## config.mk

```make
export PLATFORM = ihp-sg13g2
export DESIGN_NAME = adc_pulse_sampler
export DESIGN_NICKNAME = d
export VERILOG_FILES = /design/src/rtl/adc_pkg.sv /design/src/rtl/adc_serial_rx.sv /design/src/rtl/adc_pulse_sampler.sv
export SDC_FILE = /design/constraint.sdc
export NUM_CORES = 1
export LEC_CHECK = 0
export ABC_AREA = 1
export BUFFER_PORTS_ARGS = -buffer_cell sg13g2_buf_2
export CAP_MARGIN = 0
export CORE_ASPECT_RATIO = 1.25
export CORE_MARGIN = 30
export CORE_UTILIZATION = 40
export CTS_CLUSTER_DIAMETER = 80
export DETAILED_ROUTE_END_ITERATION = 8
export GPL_TIMING_DRIVEN = 0
export REMOVE_ABC_BUFFERS = 1
export SETUP_SLACK_MARGIN = 0.05
export SYNTH_ARGS = -nofsm -noshare
export SYNTH_HDL_FRONTEND = slang
export SYNTH_HIERARCHICAL = 1
export SYNTH_SLANG_ARGS = --single-unit
```

## constraint.sdc

```tcl
create_clock -name clk -period 4.65 [get_ports clk]
set_input_delay 0 -clock clk [delete_from_list [all_inputs] [get_ports clk]]
set_output_delay 0 -clock clk [all_outputs]
set_load 0.01 [all_outputs]
```

## src/rtl/adc_pkg.sv

```systemverilog
// adc_pkg: shared FSM encoding and accumulator width for adc_pulse_sampler
package adc_pkg;
    typedef enum logic [2:0] {PWRUP, ARM, DELAY, CONVERT, SHIFT, ACCUM, DONE} state_t;
    localparam int ADC_BITS_DEF = 12;
    localparam int AVG_LOG2_DEF = 3;
    localparam int ACC_W = ADC_BITS_DEF + AVG_LOG2_DEF;
    function automatic int acc_width(input int adc_bits, input int avg_log2);
        return adc_bits + avg_log2;
    endfunction
endpackage

```

## src/rtl/adc_serial_rx.sv

```systemverilog
// adc_serial_rx: shared SCK generator and per-channel SDO shift registers, SCK idles low
module adc_serial_rx #(
    parameter int NCH      = 2,
    parameter int ADC_BITS = 12,
    parameter int SCK_HALF = 1
) (
    input  logic                          clk,
    input  logic                          rstn,
    input  logic                          i_start,
    input  logic [NCH-1:0]                i_sdo,
    output logic                          o_sck,
    output logic                          o_done,
    output logic [NCH-1:0][ADC_BITS-1:0]  o_data
);
    localparam int NB = ADC_BITS + 2;
    localparam int BW = $clog2(NB);
    localparam int HW = $clog2(SCK_HALF + 1);
    logic                         r_active;
    logic                         r_sck;
    logic                         r_done;
    logic [BW-1:0]                r_bits;
    logic [HW-1:0]                r_half;
    logic [NCH-1:0][ADC_BITS-1:0] r_sh;
    logic                         w_half_end;
    logic                         w_shift;
    assign w_half_end = r_half == HW'(SCK_HALF - 1);
    assign w_shift    = r_active ? (w_half_end && !r_sck && r_bits != BW'(NB - 1)) : i_start;
    assign o_sck      = r_sck;
    assign o_done     = r_done;
    assign o_data     = r_sh;
    // SCK half-period timing; every rising SCK edge coincides with an SDO sample
    always_ff @(posedge clk or negedge rstn) begin
        if (!rstn) begin
            r_active <= 1'b0;
            r_sck    <= 1'b0;
            r_done   <= 1'b0;
            r_bits   <= '0;
            r_half   <= '0;
        end else begin
            r_done <= 1'b0;
            if (!r_active) begin
                if (i_start) begin
                    r_active <= 1'b1;
                    r_sck    <= 1'b1;
                    r_half   <= '0;
                    r_bits   <= '0;
                end
            end else if (!w_half_end) begin
                r_half <= r_half + 1'b1;
            end else begin
                r_half <= '0;
                if (r_sck) begin
                    r_sck <= 1'b0;
                end else if (r_bits == BW'(NB - 1)) begin
                    r_active <= 1'b0;
                    r_done   <= 1'b1;
                end else begin
                    r_sck  <= 1'b1;
                    r_bits <= r_bits + 1'b1;
                end
            end
        end
    end
    // MSB-first shift; the two leading zeros fall off the top after NB shifts
    always_ff @(posedge clk or negedge rstn) begin
        if (!rstn) r_sh <= '0;
        else if (w_shift) for (int c = 0; c < NCH; c++) r_sh[c] <= {r_sh[c][ADC_BITS-2:0], i_sdo[c]};
    end
endmodule

```

## src/rtl/adc_pulse_sampler.sv

```systemverilog
// adc_pulse_sampler: laser-triggered multi-channel ADC burst sampler with average and peak (optional ADC_TRIP_EN adds trip outputs)
module adc_pulse_sampler
    import adc_pkg::*;
#(
    parameter int NCH           = 2,
    parameter int ADC_BITS      = ADC_BITS_DEF,
    parameter int OUT_W         = 16,
    parameter int AVG_LOG2      = AVG_LOG2_DEF,
    parameter int CONVERT_DELAY = 3000,
    parameter int CONV_CYCLES   = 21,
    parameter int SCK_HALF      = 1,
    parameter int PWRUP_CYCLES  = 65520
) (
    input  logic                 clk,
    input  logic                 rstn,
    input  logic                 i_laser_pulse,
    input  logic                 i_clear_peak,
    input  logic [NCH-1:0]       i_adc_sdo,
`ifdef ADC_TRIP_EN
    input  logic [OUT_W-1:0]     i_trip_level,
    output logic [NCH-1:0]       o_trip,
`endif
    output logic                 o_adc_sck,
    output logic                 o_adc_convert,
    output logic                 o_start_timer,
    output logic                 o_laser_pulse_delay,
    output logic                 o_busy,
    output logic                 o_avg_valid,
    output logic [NCH*OUT_W-1:0] o_avg_data,
    output logic [NCH*OUT_W-1:0] o_peak_data
);
    localparam int ACC_WL = acc_width(ADC_BITS, AVG_LOG2);
    state_t                       r_state;
    state_t                       w_next;
    logic [1:0]                   r_sync;
    logic                         r_sync_d;
    logic                         w_rise;
    logic [31:0]                  r_cnt;
    logic [AVG_LOG2-1:0]          r_smp;
    logic                         r_start_timer;
    logic                         r_avg_valid;
    logic                         w_rx_start;
    logic                         w_rx_done;
    logic                         w_first_done;
    logic [NCH-1:0][ADC_BITS-1:0] w_rx_data;
    logic [NCH-1:0][ACC_WL-1:0]   r_acc;
    logic [NCH-1:0][OUT_W-1:0]    r_avg;
    logic [NCH-1:0][OUT_W-1:0]    r_peak;
    adc_serial_rx #(.NCH(NCH), .ADC_BITS(ADC_BITS), .SCK_HALF(SCK_HALF)) u_rx (
        .clk     (clk),
        .rstn    (rstn),
        .i_start (w_rx_start),
        .i_sdo   (i_adc_sdo),
        .o_sck   (o_adc_sck),
        .o_done  (w_rx_done),
        .o_data  (w_rx_data)
    );
    assign w_rise              = r_sync[1] && !r_sync_d;
    assign w_first_done        = r_state == DONE && r_cnt == '0;
    assign o_laser_pulse_delay = r_sync[1];
    assign o_start_timer       = r_start_timer;
    assign o_adc_convert       = r_state == CONVERT;
    assign o_busy              = !(r_state == PWRUP || r_state == ARM);
    assign o_avg_valid         = r_avg_valid;
    assign o_avg_data          = r_avg;
    assign o_peak_data         = r_peak;
    // Two-flop synchroniser for the asynchronous laser gate plus an edge-detect tap
    always_ff @(posedge clk or negedge rstn) begin
        if (!rstn) {r_sync_d, r_sync} <= '0;
        else {r_sync_d, r_sync} <= {r_sync[1], r_sync[0], i_laser_pulse};
    end
    // State register, per-state cycle counter (saturating so a long DONE wait never re-fires the strobe)
    always_ff @(posedge clk or negedge rstn) begin
        if (!rstn) begin
            r_state       <= PWRUP;
            r_cnt         <= '0;
            r_start_timer <= 1'b0;
        end else begin
            r_state       <= w_next;
            r_cnt         <= (w_next != r_state) ? '0 : (r_cnt == '1) ? r_cnt : r_cnt + 32'd1;
            r_start_timer <= w_next == DELAY;
        end
    end
    // Next-state logic; laser edges are only looked at in ARM, so a burst cannot be retriggered
    always_comb begin
        w_next     = r_state;
        w_rx_start = 1'b0;
        case (r_state)
            PWRUP:   w_next = (r_cnt == PWRUP_CYCLES - 1) ? ARM : PWRUP;
            ARM:     w_next = w_rise ? DELAY : ARM;
            DELAY:   w_next = (r_cnt == CONVERT_DELAY - 1) ? CONVERT : DELAY;
            CONVERT: begin
                w_rx_start = r_cnt == CONV_CYCLES - 1;
                w_next     = w_rx_start ? SHIFT : CONVERT;
            end
            SHIFT:   w_next = w_rx_done ? ACCUM : SHIFT;
            ACCUM:   w_next = (r_smp == '1) ? DONE : CONVERT;
            DONE:    w_next = (r_cnt != '0 && !r_sync[1]) ? ARM : DONE;
            default: w_next = PWRUP;
        endcase
    end
    // Burst accumulation; cleared together with the peak update on the strobe cycle
    always_ff @(posedge clk or negedge rstn) begin
        if (!rstn) begin
            r_acc <= '0;
            r_smp <= '0;
        end else if (r_avg_valid) begin
            r_acc <= '0;
        end else if (r_state == ACCUM) begin
            r_smp <= r_smp + 1'b1;
            for (int c = 0; c < NCH; c++) r_acc[c] <= r_acc[c] + ACC_WL'(w_rx_data[c]);
        end
    end
    // Average is latched on entry to DONE so it is stable while avg_valid strobes the next cycle
    always_ff @(posedge clk or negedge rstn) begin
        if (!rstn) begin
            r_avg       <= '0;
            r_avg_valid <= 1'b0;
        end else begin
            r_avg_valid <= w_first_done;
            if (w_first_done) for (int c = 0; c < NCH; c++) r_avg[c] <= OUT_W'(r_acc[c][ACC_WL-1:AVG_LOG2]);
        end
    end
    // Running peak; a new average overrides a simultaneous clear
    always_ff @(posedge clk or negedge rstn) begin
        if (!rstn) r_peak <= '0;
        else for (int c = 0; c < NCH; c++)
            r_peak[c] <= r_avg_valid ? ((i_clear_peak || r_avg[c] > r_peak[c]) ? r_avg[c] : r_peak[c])
                       : i_clear_peak ? '0 : r_peak[c];
    end
`ifdef ADC_TRIP_EN
    logic [NCH-1:0] r_trip;
    assign o_trip = r_trip;
    // Sticky over-level flags; setting beats a simultaneous clear
    always_ff @(posedge clk or negedge rstn) begin
        if (!rstn) r_trip <= '0;
        else for (int c = 0; c < NCH; c++)
            r_trip[c] <= (r_avg_valid && r_avg[c] > i_trip_level) ? 1'b1 : i_clear_peak ? 1'b0 : r_trip[c];
    end
`endif
endmodule
```

; ---- Yosys cells after proc, flatten, opt, wreduce, memory -nomap -nowiden
; Cells that the tools add are included.
[word_totals]
out_inout_bits = 70
ff_bits = 161
[classes]
magnitude_cmp = 2
addsub = 6
mux = 40
n_bitwise = 2
n_reduce_logical = 23
n_eq_ne = 21
[ops]
columns = op, count
row1 = $mux 16, 5
row2 = $mux 32, 2
row3 = $mux 30, 2
row4 = $add 32x1->32 const B, 1
row5 = $eq 32x12->1 const B, 1
row6 = $eq 32x16->1 const B, 1
row7 = $eq 32x32->1 const B, 1
row8 = $eq 32x5->1 const B, 1
row9 = $gt 12x16->1, 2
row10 = $logic_not 32->1, 1
row11 = $reduce_bool 32->1, 1
row12 = $add 15x12->15, 2
row13 = $mux 1, 21
row14 = $pmux 3 s7, 1
row15 = $mux 4, 5
row16 = $eq 3x3->1 const B, 4
row17 = $eq 3x2->1 const B, 3
row18 = $mux 3, 3
row19 = $ne 2x2->1 const B, 4
row20 = $reduce_and 2->1, 4
row21 = $reduce_bool 2->1, 3
row22 = $logic_and 1x1->1, 5
row23 = $add 4x1->4 const B, 1
row24 = $eq 4x4->1 const B, 1
row25 = 12 further kinds, 19

; ---- Logic depth before layout (Yosys ltp)
; Gate-level depths: netlist of the first run.
[depth]
depth_word = 6
ltp_mapped = 21
ltp_nobuf = 19

; ---- By module
; The synthesis of the first run kept the hierarchy.
[by_module_without_submodules]
columns = module, n_inst, cells_each, seq_area_each_um2, area_each_um2
row1 = adc_pulse_sampler, 1, 846, 5927.6, 12145.2
row2 = adc_serial_rx, 1, 132, 1518.7, 2471.2

; ---- Least setup slack after synthesis of the first run
; No wires, ideal clock.
[synth_path]
path_kind = flip-flop to flip-flop
from = reg r_cnt[0]
to = reg r_cnt[21]
period_less_slack_ns = 2.105
t_arrival_ns = 1.986
path_stages_with_launch = 22
path_slack_ns = 2.545
cell_sequence = dfrbpq_1 nand2_2 nor2_2 nand2_2 nor2_2 nand3_1 buf_4 nor4_2 nand2_2 nor2b_2 nand3_1 nor2_2 nand3_1 nor2_2 inv_2 nor2_2 nand2b_2 nor3_2 nand4_1 buf_4 buf_8 nand2_2
[synth_between]
elab_chain_cells = 6
[synth_rtl]
columns = element, line
row1 = from (decl), adc_pulse_sampler.sv:38  ; logic [31:0] r_cnt;
row2 = from (signal assigned), adc_pulse_sampler.sv:80  ; r_cnt <= (w_next != r_state) ? '0 : (r_cnt == '1) ? r_cnt : r_cnt + 32'd1;
row3 = "parallel branches: the longest is 6 deep, another holds $add 32x1->32", --
; Parallel ways; which one is timed is not known. The select of a mux whose other input is x is not followed.
; A chain may end at the register's enable or synchronous reset.

; ---- Worst setup path after layout of the first run
[layout_path]
from = reg r_state[0]
to = reg r_cnt[16]
[layout_between]
elab_chain_cells = 4
[layout_rtl]
columns = element, line
row1 = from (decl), adc_pulse_sampler.sv:33  ; state_t r_state;
row2 = from (signal assigned), adc_pulse_sampler.sv:79  ; r_state <= w_next;
row3 = "$eq 3x3->1, or another cell as far along", adc_pulse_sampler.sv:88  ; case (r_state)
row4 = $pmux 3 s7, adc_pulse_sampler.sv:88
row5 = $ne 3x3->1 *, adc_pulse_sampler.sv:80
row6 = $ne 2x2->1 (no line) or $mux 32 (tied branches), --
; Every way passes the cells marked *; elsewhere a longest branch is shown, timed or not.

==> flow_summary.ini, run 1 <==
[floorplan]
row_count = 56
die_w_um = 231
tapCellCount = 0
io-pin-count = 76
die_y_um = 274
start_util_pct = 40.5
dieArea_sq_mm = 0.0632
coreArea_sq_mm = 0.0361

[synthesis]
ys.flop_type = dfrbpq_1
synth.most_common_cell = nand2_1
synth_common_cells = nand2_1 (178), dfrbpq_1 (152), inv_1 (123)
synth.distinct_cells = 35
ys_seq_elements = 152
yosysTopAreaCellShare_pct = 50.9
yosysSeqAreaShare_pct = 50.9
synth.area.top_cells = dfrbpq_1 (51%), nand2_1 (8.8%), o21ai_1 (6.9%), inv_1 (4.6%), nand3_1 (4.5%)
synth_area_per_cell_sq_um = 14.9
synth_area_leader_cell = dfrbpq_1
syn_area_sq_mm = 0.0146
netlist_instances = 978
ys_warn_count = 4

[sta]
hold_ws_ns = 0.0942
worstMarginPinSlew_ns = 0.694
min_period_over_period_pct = 61.6
skew_ns = 0.0129
hold_viol = 0
slew_headroom_pct = 72.3
slew_violations = 0
post-route-min-period_ns = 2.86
rsz0062_at_grt = false
finalSetupTns_ns = 0
setup_violations = 0
clock.fmax_mhz = 349
drv_fanout = 1

[power_and_ir_drop]
switching_share_pct = 14.6
ir_drop_v = 0.00527
pwr-share-seq_pct = 53.8
p_leak_nw = 1290
p_int_mw = 2.80
finalPower_mw = 3.28
power_frac_comb_pct = 1.1
power.switching_uw = 480
clkPwrFrac_pct = 45.0
p_per_area_mw_per_mm2 = 195

[route]
wl_mm = 27.2
dr.pass1.iters = 4
avgViaCountPerCell = 5.90
drt_iter0_markers = 337
wl_per_cell_um = 23.9
drc = 0
vias = 6697
postRouteAntennaNets = 0

[cts]
cts_tree = done
cts_hold_buf = 5
clkSlewWorstSetupHoldPaths_ns = 0.02
insertion_delay_ns = 0.38
clock-sinks = 152
cts_setup_buffers = 0
cts_buffers = 49
clockRootBuffer = buf_8
cts_max_level = 5
ctsResizeCount = 0
clockBufferDepth = 3

[flow_run]
maxCapViolCount = 0

[worst_setup_path]
arrival_ns = 3.12
worstSetupStartpointType = flip-flop
cp.depth = 17
worst_r2r_endpoint = r_cnt[16]
worstRegToRegCells = 17
setup.worst_path.end_class = flip-flop
rr_startpoint = r_state[0]
cp_max_fo = 8
startpoint = r_state[0]
crit_buf_inv = 9
critPathSlowestCell = nor3_1
worstPathRequired_ns = 4.90
crit_type = reg -> reg
endpoint = r_cnt[16]
cp_cell_sequence = inv_1, nor3_1, inv_1, o21ai_1, a221oi_1, nand2_1, inv_1, a21oi_1, nand2_1, inv_1, buf_1, buf_1, buf_1, nand4_1, buf_1, buf_1, nand2_2
crit_top_cell = buf_1
crit_family = buffers and inverters
critPathMaxStageDelay_ns = 0.57
r2r_slack_ns = 1.79

[global_routing]
grt_usage_pct = 5.70
grt_start_max_net_pins = 17
grt_pass1_wl_mm = 42.7
antenna_found_initial = 0
overflow = 0
grt_pass1_vias = 6644

[cells_and_area]
nFillCells = 2178
fin_nets = 1136
drive_gt1_share_pct = 13.5
diodes = 0
area_growth_pct = 15.4

[place]
port_buffers = 59
dp_hpwl_mm = 20.6
routabilityCongestion = 0.502

[hold_path]
min_path_type = in -> reg
worstHoldStart = i_laser_pulse

[status]
run_status = complete, but fails checks
violations = fanout limit
[layer usage]
metal,share of wire [%],wire length [um],vias to the layer above,global-route usage [%]
Metal5,0,0,-,0
Metal4,1.7,456,0,0
Metal3,42,11400,77,8.45
Metal2,56,15300,3027,15.1
Metal1,-,-,3593,-
[layout by cell type, fill, tap and decap left out, drive strengths merged, types with 12 or more instances in the layout]
master / synthesis / routed
nand2: 204 / 204
buf: 49 / 179
dfrbpq: 152 / 152
inv: 125 / 133
o21ai: 111 / 111
nand3: 73 / 73
nor2: 67 / 67
a21oi: 37 / 37
nand2b: 31 / 31
nor3: 19 / 19
xnor2: 17 / 17
tielo: 1 / 16
nand4: 15 / 15
xor2: 14 / 14
nor4: 14 / 14
nand3b: 12 / 12
nor2b: 12 / 12
[sequential cells by signal (all words and copies together) (netlist names), 2 cells and up]
register     flops
r_cnt           32
r_acc           30
o_avg_data      24
o_peak_data     24
u_rx/o_data     24
u_rx/r_bits      4
r_smp            3
r_state          3
r_sync           2
[worst register-to-register path, delay by kind of cell, from the launching register on]
kind / cells / stage delay, ns
simple gates: 5 / 0.99
buf+inv: 9 / 1.24
flops: 1 / 0.24
compound gates: 3 / 0.27
[power groups by stage]
stage	Clock (mW)	Sequential (mW)	Combinational (mW)
2_1_floorplan	0	1.78	0.00615
3_5_place_dp	0	1.78	0.0348
3_3_place_gp	0	1.79	0.0261
6_report	1.48	1.77	0.0373
5_1_grt	1.55	1.77	0.0422
4_1_cts	1.49	1.77	0.0374
[layout make-up]
type                    count  area [sq um]  share of cell area [%]
multi-input cells         651          5930                    35.2
clock buffers              49          1500                    8.92
clock inverters             8          43.5                   0.258
flip-flops and latches    152          7450                    44.2
repair buffers            135          1130                    6.71
inverters                 125           684                    4.06
tie cells                  16           116                   0.689
[cell families after synthesis]
group,count (synthesis),synth area share (%)
simple gates,451,26.4
xor+xnor,31,3.08
compound gates,165,10.6
flops,152,50.9
buf+inv,174,8.40
other cells,1,0.0497
mux,4,0.497
[stage by stage]
stage | std cells | worst slack (ns) | util [%] | area (sq um)
after global placement | 1003 | 0.542 | 40.8 | 14700
after global routing | 1136 | 1.52 | 46.7 | 16900
after detailed placement | 1074 | 1.80 | 42.2 | 15200
after CTS | 1136 | 1.81 | 46.7 | 16900
after floorplan | 944 | 1.60 | - | 14200
final | 1136 | 1.79 | 46.7 | 16900
[how the worst min path moves through the flow]
stage / to / slack [ns] / depth (start not counted)
after floorplan: r_sync[0] / 0.03 / 0
after global placement: r_sync[0] / 0.09 / 1
after detailed placement: r_sync[0] / 0.09 / 1
after CTS: r_sync[0] / 0.07 / 2
after global routing: r_sync[0] / 0.05 / 2
final: r_sync[0] / 0.09 / 2
No activity file was read; power rests on OpenSTA's default activity.
==> inputs of run 2 (changes only) <==
==> constraint.sdc (replaced) <==
create_clock -name clk -period 2.46 [get_ports clk]
set_input_delay 0 -clock clk [delete_from_list [all_inputs] [get_ports clk]]
set_output_delay 0 -clock clk [all_outputs]
set_load 0.01 [all_outputs]
==> flow_summary.ini, run 2 (synthesis results as in run 1) <==
[hold_path]
min_path_type = in -> reg
min_to = r_sync[0]
hold_depth = 2
worstHoldStart = i_laser_pulse

[cts]
clock-sinks = 152
insertion_delay_ns = 0.38
clockBufferDepth = 3
cts_max_level = 5
clkSlewWorstSetupHoldPaths_ns = 0.03
cts_tree = done
cts_buffers = 49
clockRootBuffer = buf_8

[sta]
slew_headroom_pct = 85.8
min_period_over_period_pct = 93.0
rsz0062_at_grt = true
clock.fmax_mhz = 437
skew_ns = 0.0129
setup_violations = 0
slew_violations = 0
post-route-min-period_ns = 2.29
drv_fanout = 1
hold_viol = 0
worstMarginPinSlew_ns = 0.355

[worst_setup_path]
cp_cell_sequence = nand2_2, nor2_2, nand2_2, nor2_2, nand3_1, nor4_2, nand2_2, nor2b_2, nand3_1, nor2_2, nand3_1, nor2_2, inv_2, nor2_2, nand2b_2, nor3_2, nand4_1, buf_2, buf_4, nand2_2
crit_top_cell = nor2_2
arrival_ns = 2.55
crit_type = reg -> reg
critPathSlowestCell = dfrbpq_1
r2r_slack_ns = 0.17
critPathMaxStageDelay_ns = 0.20
setup.worst_path.end_class = flip-flop
worstPathRequired_ns = 2.72
cp_max_fo = 8
rr_startpoint = r_cnt[0]
worstRegToRegCells = 20
worstSetupStartpointType = flip-flop
worst_r2r_endpoint = r_cnt[16]

[route]
dr.pass1.iters = 4
wl_mm = 27.5
drc = 0
avgViaCountPerCell = 5.88
drt_iter0_markers = 334
vias = 6777
wl_per_cell_um = 23.9
postRouteAntennaNets = 0

[cells_and_area]
seqCellArea_sq_mm = 0.00745
diodes = 0
layout_commonest_cell = nand2_1
drive_gt1_share_pct = 15.0
area_growth_pct = 17.1
layout_common_cells = nand2_1 (177), dfrbpq_1 (152), inv_1 (131), o21ai_1 (111), buf_1 (77)
final_cell_count_no_fill = 1153
largest_reg_flops = 32
fin_nets = 1153
nFillCells = 2167
multiInputGateArea_sq_mm = 0.00601
top_register = r_cnt
top_regs = r_cnt: 32 flops, r_acc: 30 flops

[floorplan]
dieArea_sq_mm = 0.0632
start_util_pct = 40.5
die_w_um = 231
tapCellCount = 0
coreArea_sq_mm = 0.0361
die_y_um = 274
row_count = 56
io-pin-count = 76

[power_and_ir_drop]
p_leak_nw = 1280
finalPower_mw = 6.20
p_per_area_mw_per_mm2 = 362
ir_drop_v = 0.00995

[place]
port_buffers = 59
dp_hpwl_mm = 20.6
routabilityCongestion = 0.502
place_inst = 1074

[status]
run_status = complete, but fails checks
violations = fanout limit

[global_routing]
grt_pass1_vias = 6681
antenna_found_initial = 0
grt_start_max_net_pins = 17
grt_pass1_wl_mm = 43.1
grt_usage_pct = 5.75
overflow = 0

[flow_run]
maxCapViolCount = 0
[run 2: cell count changes in the layout (fill, tap and decap cells not counted), moves of 5 or more]
cell | before | now
buf_4 | 0 | 6
buf_1 | 71 | 77
nor4_2 | 1 | 6
buf_2 | 59 | 64
nor4_1 | 13 | 8
[run 2: worst max-delay path by stage]
stage / startpoint / endpoint / slack, ns
floorplan: r_cnt[0] / r_cnt[1] / -0.59
global placement: r_state[0] / r_cnt[4] / -1.65
detailed placement: r_state[0] / r_cnt[16] / -0.39
CTS: r_cnt[0] / r_cnt[7] / 0.07
global route: r_cnt[0] / r_cnt[16] / 0.02
finish: r_cnt[0] / r_cnt[16] / 0.17
[run 2: per-stage QoR]
| step | hold slack, ns | instance area [sq um] | setup slack [ns] | utilization [%] | setup TNS [ns] |
|---|---|---|---|---|---|
| 2_1_floorplan | 0.0322 | 14200 | -0.592 | - | -15.50 |
| 3_3_place_gp | 0.0929 | 14700 | -1.65 | 40.8 | -45.22 |
| 3_5_place_dp | 0.0927 | 15200 | -0.390 | 42.2 | -9.16 |
| 4_1_cts | 0.0714 | 17000 | 0.0724 | 47.0 | 0 |
| 5_1_grt | 0.0548 | 17100 | 0.0182 | 47.4 | 0 |
| 6_report | 0.0943 | 17100 | 0.173 | 47.4 | 0 |
[run 2: worst max-delay path: cells and delay by family (launching register included)]
family | cells | cell delay (ns)
simple gates | 17 | 1.66
buf+inv | 3 | 0.31
flops | 1 | 0.20
[run 2: where the power goes]
| part | internal, mW | switching (mW) |
|---|---|---|
| registers | 3.34 | 0.000894 |
| logic | 0.0165 | 0.0543 |
| clock network | 1.94 | 0.854 |
[run 2: area by class of cell]
type / count / area share (%)
sequential: 152 / 43.5
multi-input combinational: 651 / 35.1
clock buffer: 49 / 8.79
timing repair buffer: 152 / 7.64
inverter: 125 / 4.00
tie: 16 / 0.679
clock inverter: 8 / 0.254
[run 2: what timing repair did]
action                     in CTS  in global routing
setup endpoints to repair      33                 37
hold buffers                    5                  0
gates resized for setup        13                 12
pin swaps                       4                  6
hold endpoints to repair        9                  0
setup buffers                   6                 11
[run 2: layer usage]
metal	share of wire, %	wire length (um)	GRT usage [%]	up-vias
Metal1	-	-	-	3627
Metal2	56	15500	15.3	3078
Metal3	42	11500	8.47	72
Metal5	0	0	0	-
Metal4	1.9	528	0	0
==> inputs of run 3 (changes only) <==
==> constraint.sdc (replaced) <==
create_clock -name clk -period 2 [get_ports clk]
set_input_delay 0 -clock clk [delete_from_list [all_inputs] [get_ports clk]]
set_output_delay 0 -clock clk [all_outputs]
set_load 0.01 [all_outputs]
==> flow_summary.ini, run 3 (synthesis results as in run 1) <==
[status]
run_status = complete, but fails checks
violations = fanout limit, setup timing

[route]
dr.pass1.iters = 4
postRouteAntennaNets = 0
wl_metal4_mm = 1.15
wl_per_cell_um = 23.8
avgViaCountPerCell = 5.82
drt_iter0_markers = 475
drc = 0
wl_metal3_mm = 12.3
vias = 7412
wl_mm = 30.3
metal2_length_mm = 16.9

[cells_and_area]
seqCellArea_sq_mm = 0.00748
largest_reg_flops = 32
drive_gt1_share_pct = 20.2
fin_nets = 1274
diodes = 0
layout_common_cells = buf_1 (175), nand2_1 (153), dfrbpq_1 (132), inv_1 (129), o21ai_1 (111)
layout_commonest_cell = buf_1
top_regs = r_cnt: 32 flops, r_acc: 30 flops
top_register = r_cnt
area_growth_pct = 27.5
multiInputGateArea_sq_mm = 0.00619
nFillCells = 2036

[cts]
insertion_delay_ns = 0.38
clock-sinks = 152
clockBufferDepth = 3
cts_max_level = 5
cts_buffers = 49
cts_tree = done
clkSlewWorstSetupHoldPaths_ns = 0.03
clockRootBuffer = buf_8

[floorplan]
dieArea_sq_mm = 0.0632
coreArea_sq_mm = 0.0361
die_w_um = 231
row_count = 56
start_util_pct = 40.5
tapCellCount = 0
io-pin-count = 76
die_y_um = 274

[sta]
worstMarginPinSlew_ns = 0.254
fin_ws_ns = -0.149
finalSetupTns_ns = -3.71
setup_violations = 31
drv_fanout = 1
rsz0062_at_grt = true
skew_ns = 0.0127
post-route-min-period_ns = 2.15
slew_headroom_pct = 89.9
min_period_over_period_pct = 107
slew_violations = 0
hold_ws_ns = 0.0961
hold_viol = 0
clock.fmax_mhz = 465

[place]
port_buffers = 59
dp_hpwl_mm = 20.6
routabilityCongestion = 0.502

[worst_setup_path]
crit_top_cell = nor2_2
worstSetupStartpointType = flip-flop
cp_max_fo = 5
setup.worst_path.end_class = flip-flop
worstPathRequired_ns = 2.26
cp_cell_sequence = nand2_2, nor2_2, nand2_2, nor2_2, nand3_1, nor4_2, nand2_2, nor2b_2, nand3_1, nor2_2, nand3_1, nor2_2, inv_2, nor2_2, nand2b_2, nor3_2, nand4_1, buf_4, buf_4, nand2_2
arrival_ns = 2.41
r2r_slack_ns = -0.15
critPathSlowestCell = dfrbpq_1
critPathMaxStageDelay_ns = 0.18
crit_type = reg -> reg

[power_and_ir_drop]
p_leak_nw = 1220
p_int_mw = 6.52
clkPwrFrac_pct = 45.0
power_frac_comb_pct = 1.2
switching_share_pct = 14.7
power.switching_mw = 1.12
ir_drop_v = 0.00985
pwr-share-seq_pct = 53.8
p_per_area_mw_per_mm2 = 410

[flow_run]
maxCapViolCount = 0

[global_routing]
grt_pass1_vias = 7119
grt_usage_pct = 6.24
grt_start_max_net_pins = 17
antenna_found_initial = 0
grt_pass1_wl_mm = 46.7
overflow = 0

[hold_path]
min_path_type = in -> reg
==> run 3: cell types whose count changed in the layout (fill, tap and decap cells not counted), moves of 3 or more <==
cell      delta
buf_1       +98
buf_16       +7
buf_2        +6
buf_8        +8
dfrbpq_1    -20
dfrbpq_2    +20
nand2_1     -24
nand2_2     +24
nor2_1       -5
nor2_2       +5
nor3_1       -3
nor3_2       +3
nor4_1       -4
nor4_2       +4
==> run 3: timing repair <==
action,CTS,global route
setup buffers,121,54
gates cloned,0,0
pin swaps,27,37
endpoints found under the hold margin,10,0
setup endpoints to repair,86,87
gates resized for setup,84,56
hold buffers,5,0
==> run 3: final cells by class <==
cell class	count	share of cell area [%]
Clock buffer	49	8.07
Timing Repair Buffer	273	14.0
Clock inverter	8	0.234
Sequential cell	152	40.2
Inverter	125	3.69
Tie cell	16	0.623
Multi-Input combinational cell	651	33.2
==> run 3: metrics by stage <==
step | area [sq um] | std cells | util [%] | power [mW] | worst slack (ns)
5_1_grt | 18600 | 1274 | 51.7 | 7.82 | -0.283
3_3_place_gp | 14700 | 1003 | 40.8 | 4.22 | -2.11
6_report | 18600 | 1274 | 51.7 | 7.64 | -0.149
2_1_floorplan | 14200 | 944 | - | 4.16 | -1.05
3_5_place_dp | 15200 | 1074 | 42.2 | 4.22 | -0.850
4_1_cts | 18200 | 1251 | 50.4 | 7.66 | -0.0941
==> run 3: metal layers <==
metal	global-route usage, %	up-vias	share of wire (%)
Metal5	0	-	0
Metal4	0.394	0	3.8
Metal3	8.70	159	40
Metal2	16.8	3388	56
Metal1	-	3865	-
==> run 3: power groups by stage <==
stage | registers [mW] | clock network [mW] | logic (mW)
4_1_cts | 4.11 | 3.46 | 0.0893
3_5_place_dp | 4.14 | 0 | 0.0808
6_report | 4.11 | 3.43 | 0.0932
5_1_grt | 4.11 | 3.61 | 0.104
2_1_floorplan | 4.14 | 0 | 0.0142
3_3_place_gp | 4.16 | 0 | 0.0607
==> run 3: path summary, 6_finish.rpt <==
path,start,to,cells past startpoint
min in group asynchronous,rstn,r_cnt[31],3
hold reg to reg,r_sync[0],r_sync[1],0
hold / removal,i_laser_pulse,r_sync[0],2
setup reg to reg,r_cnt[1],r_cnt[20],20
max in group asynchronous,rstn,r_cnt[11],5
setup / recovery,r_cnt[1],r_cnt[20],20
==> run 3: critical path: cells and delay by family, from the launching register on <==
kind / cells / cell delay (ns)
buffers and inverters: 3 / 0.30
DFF: 1 / 0.18
and+or+nand+nor: 17 / 1.54
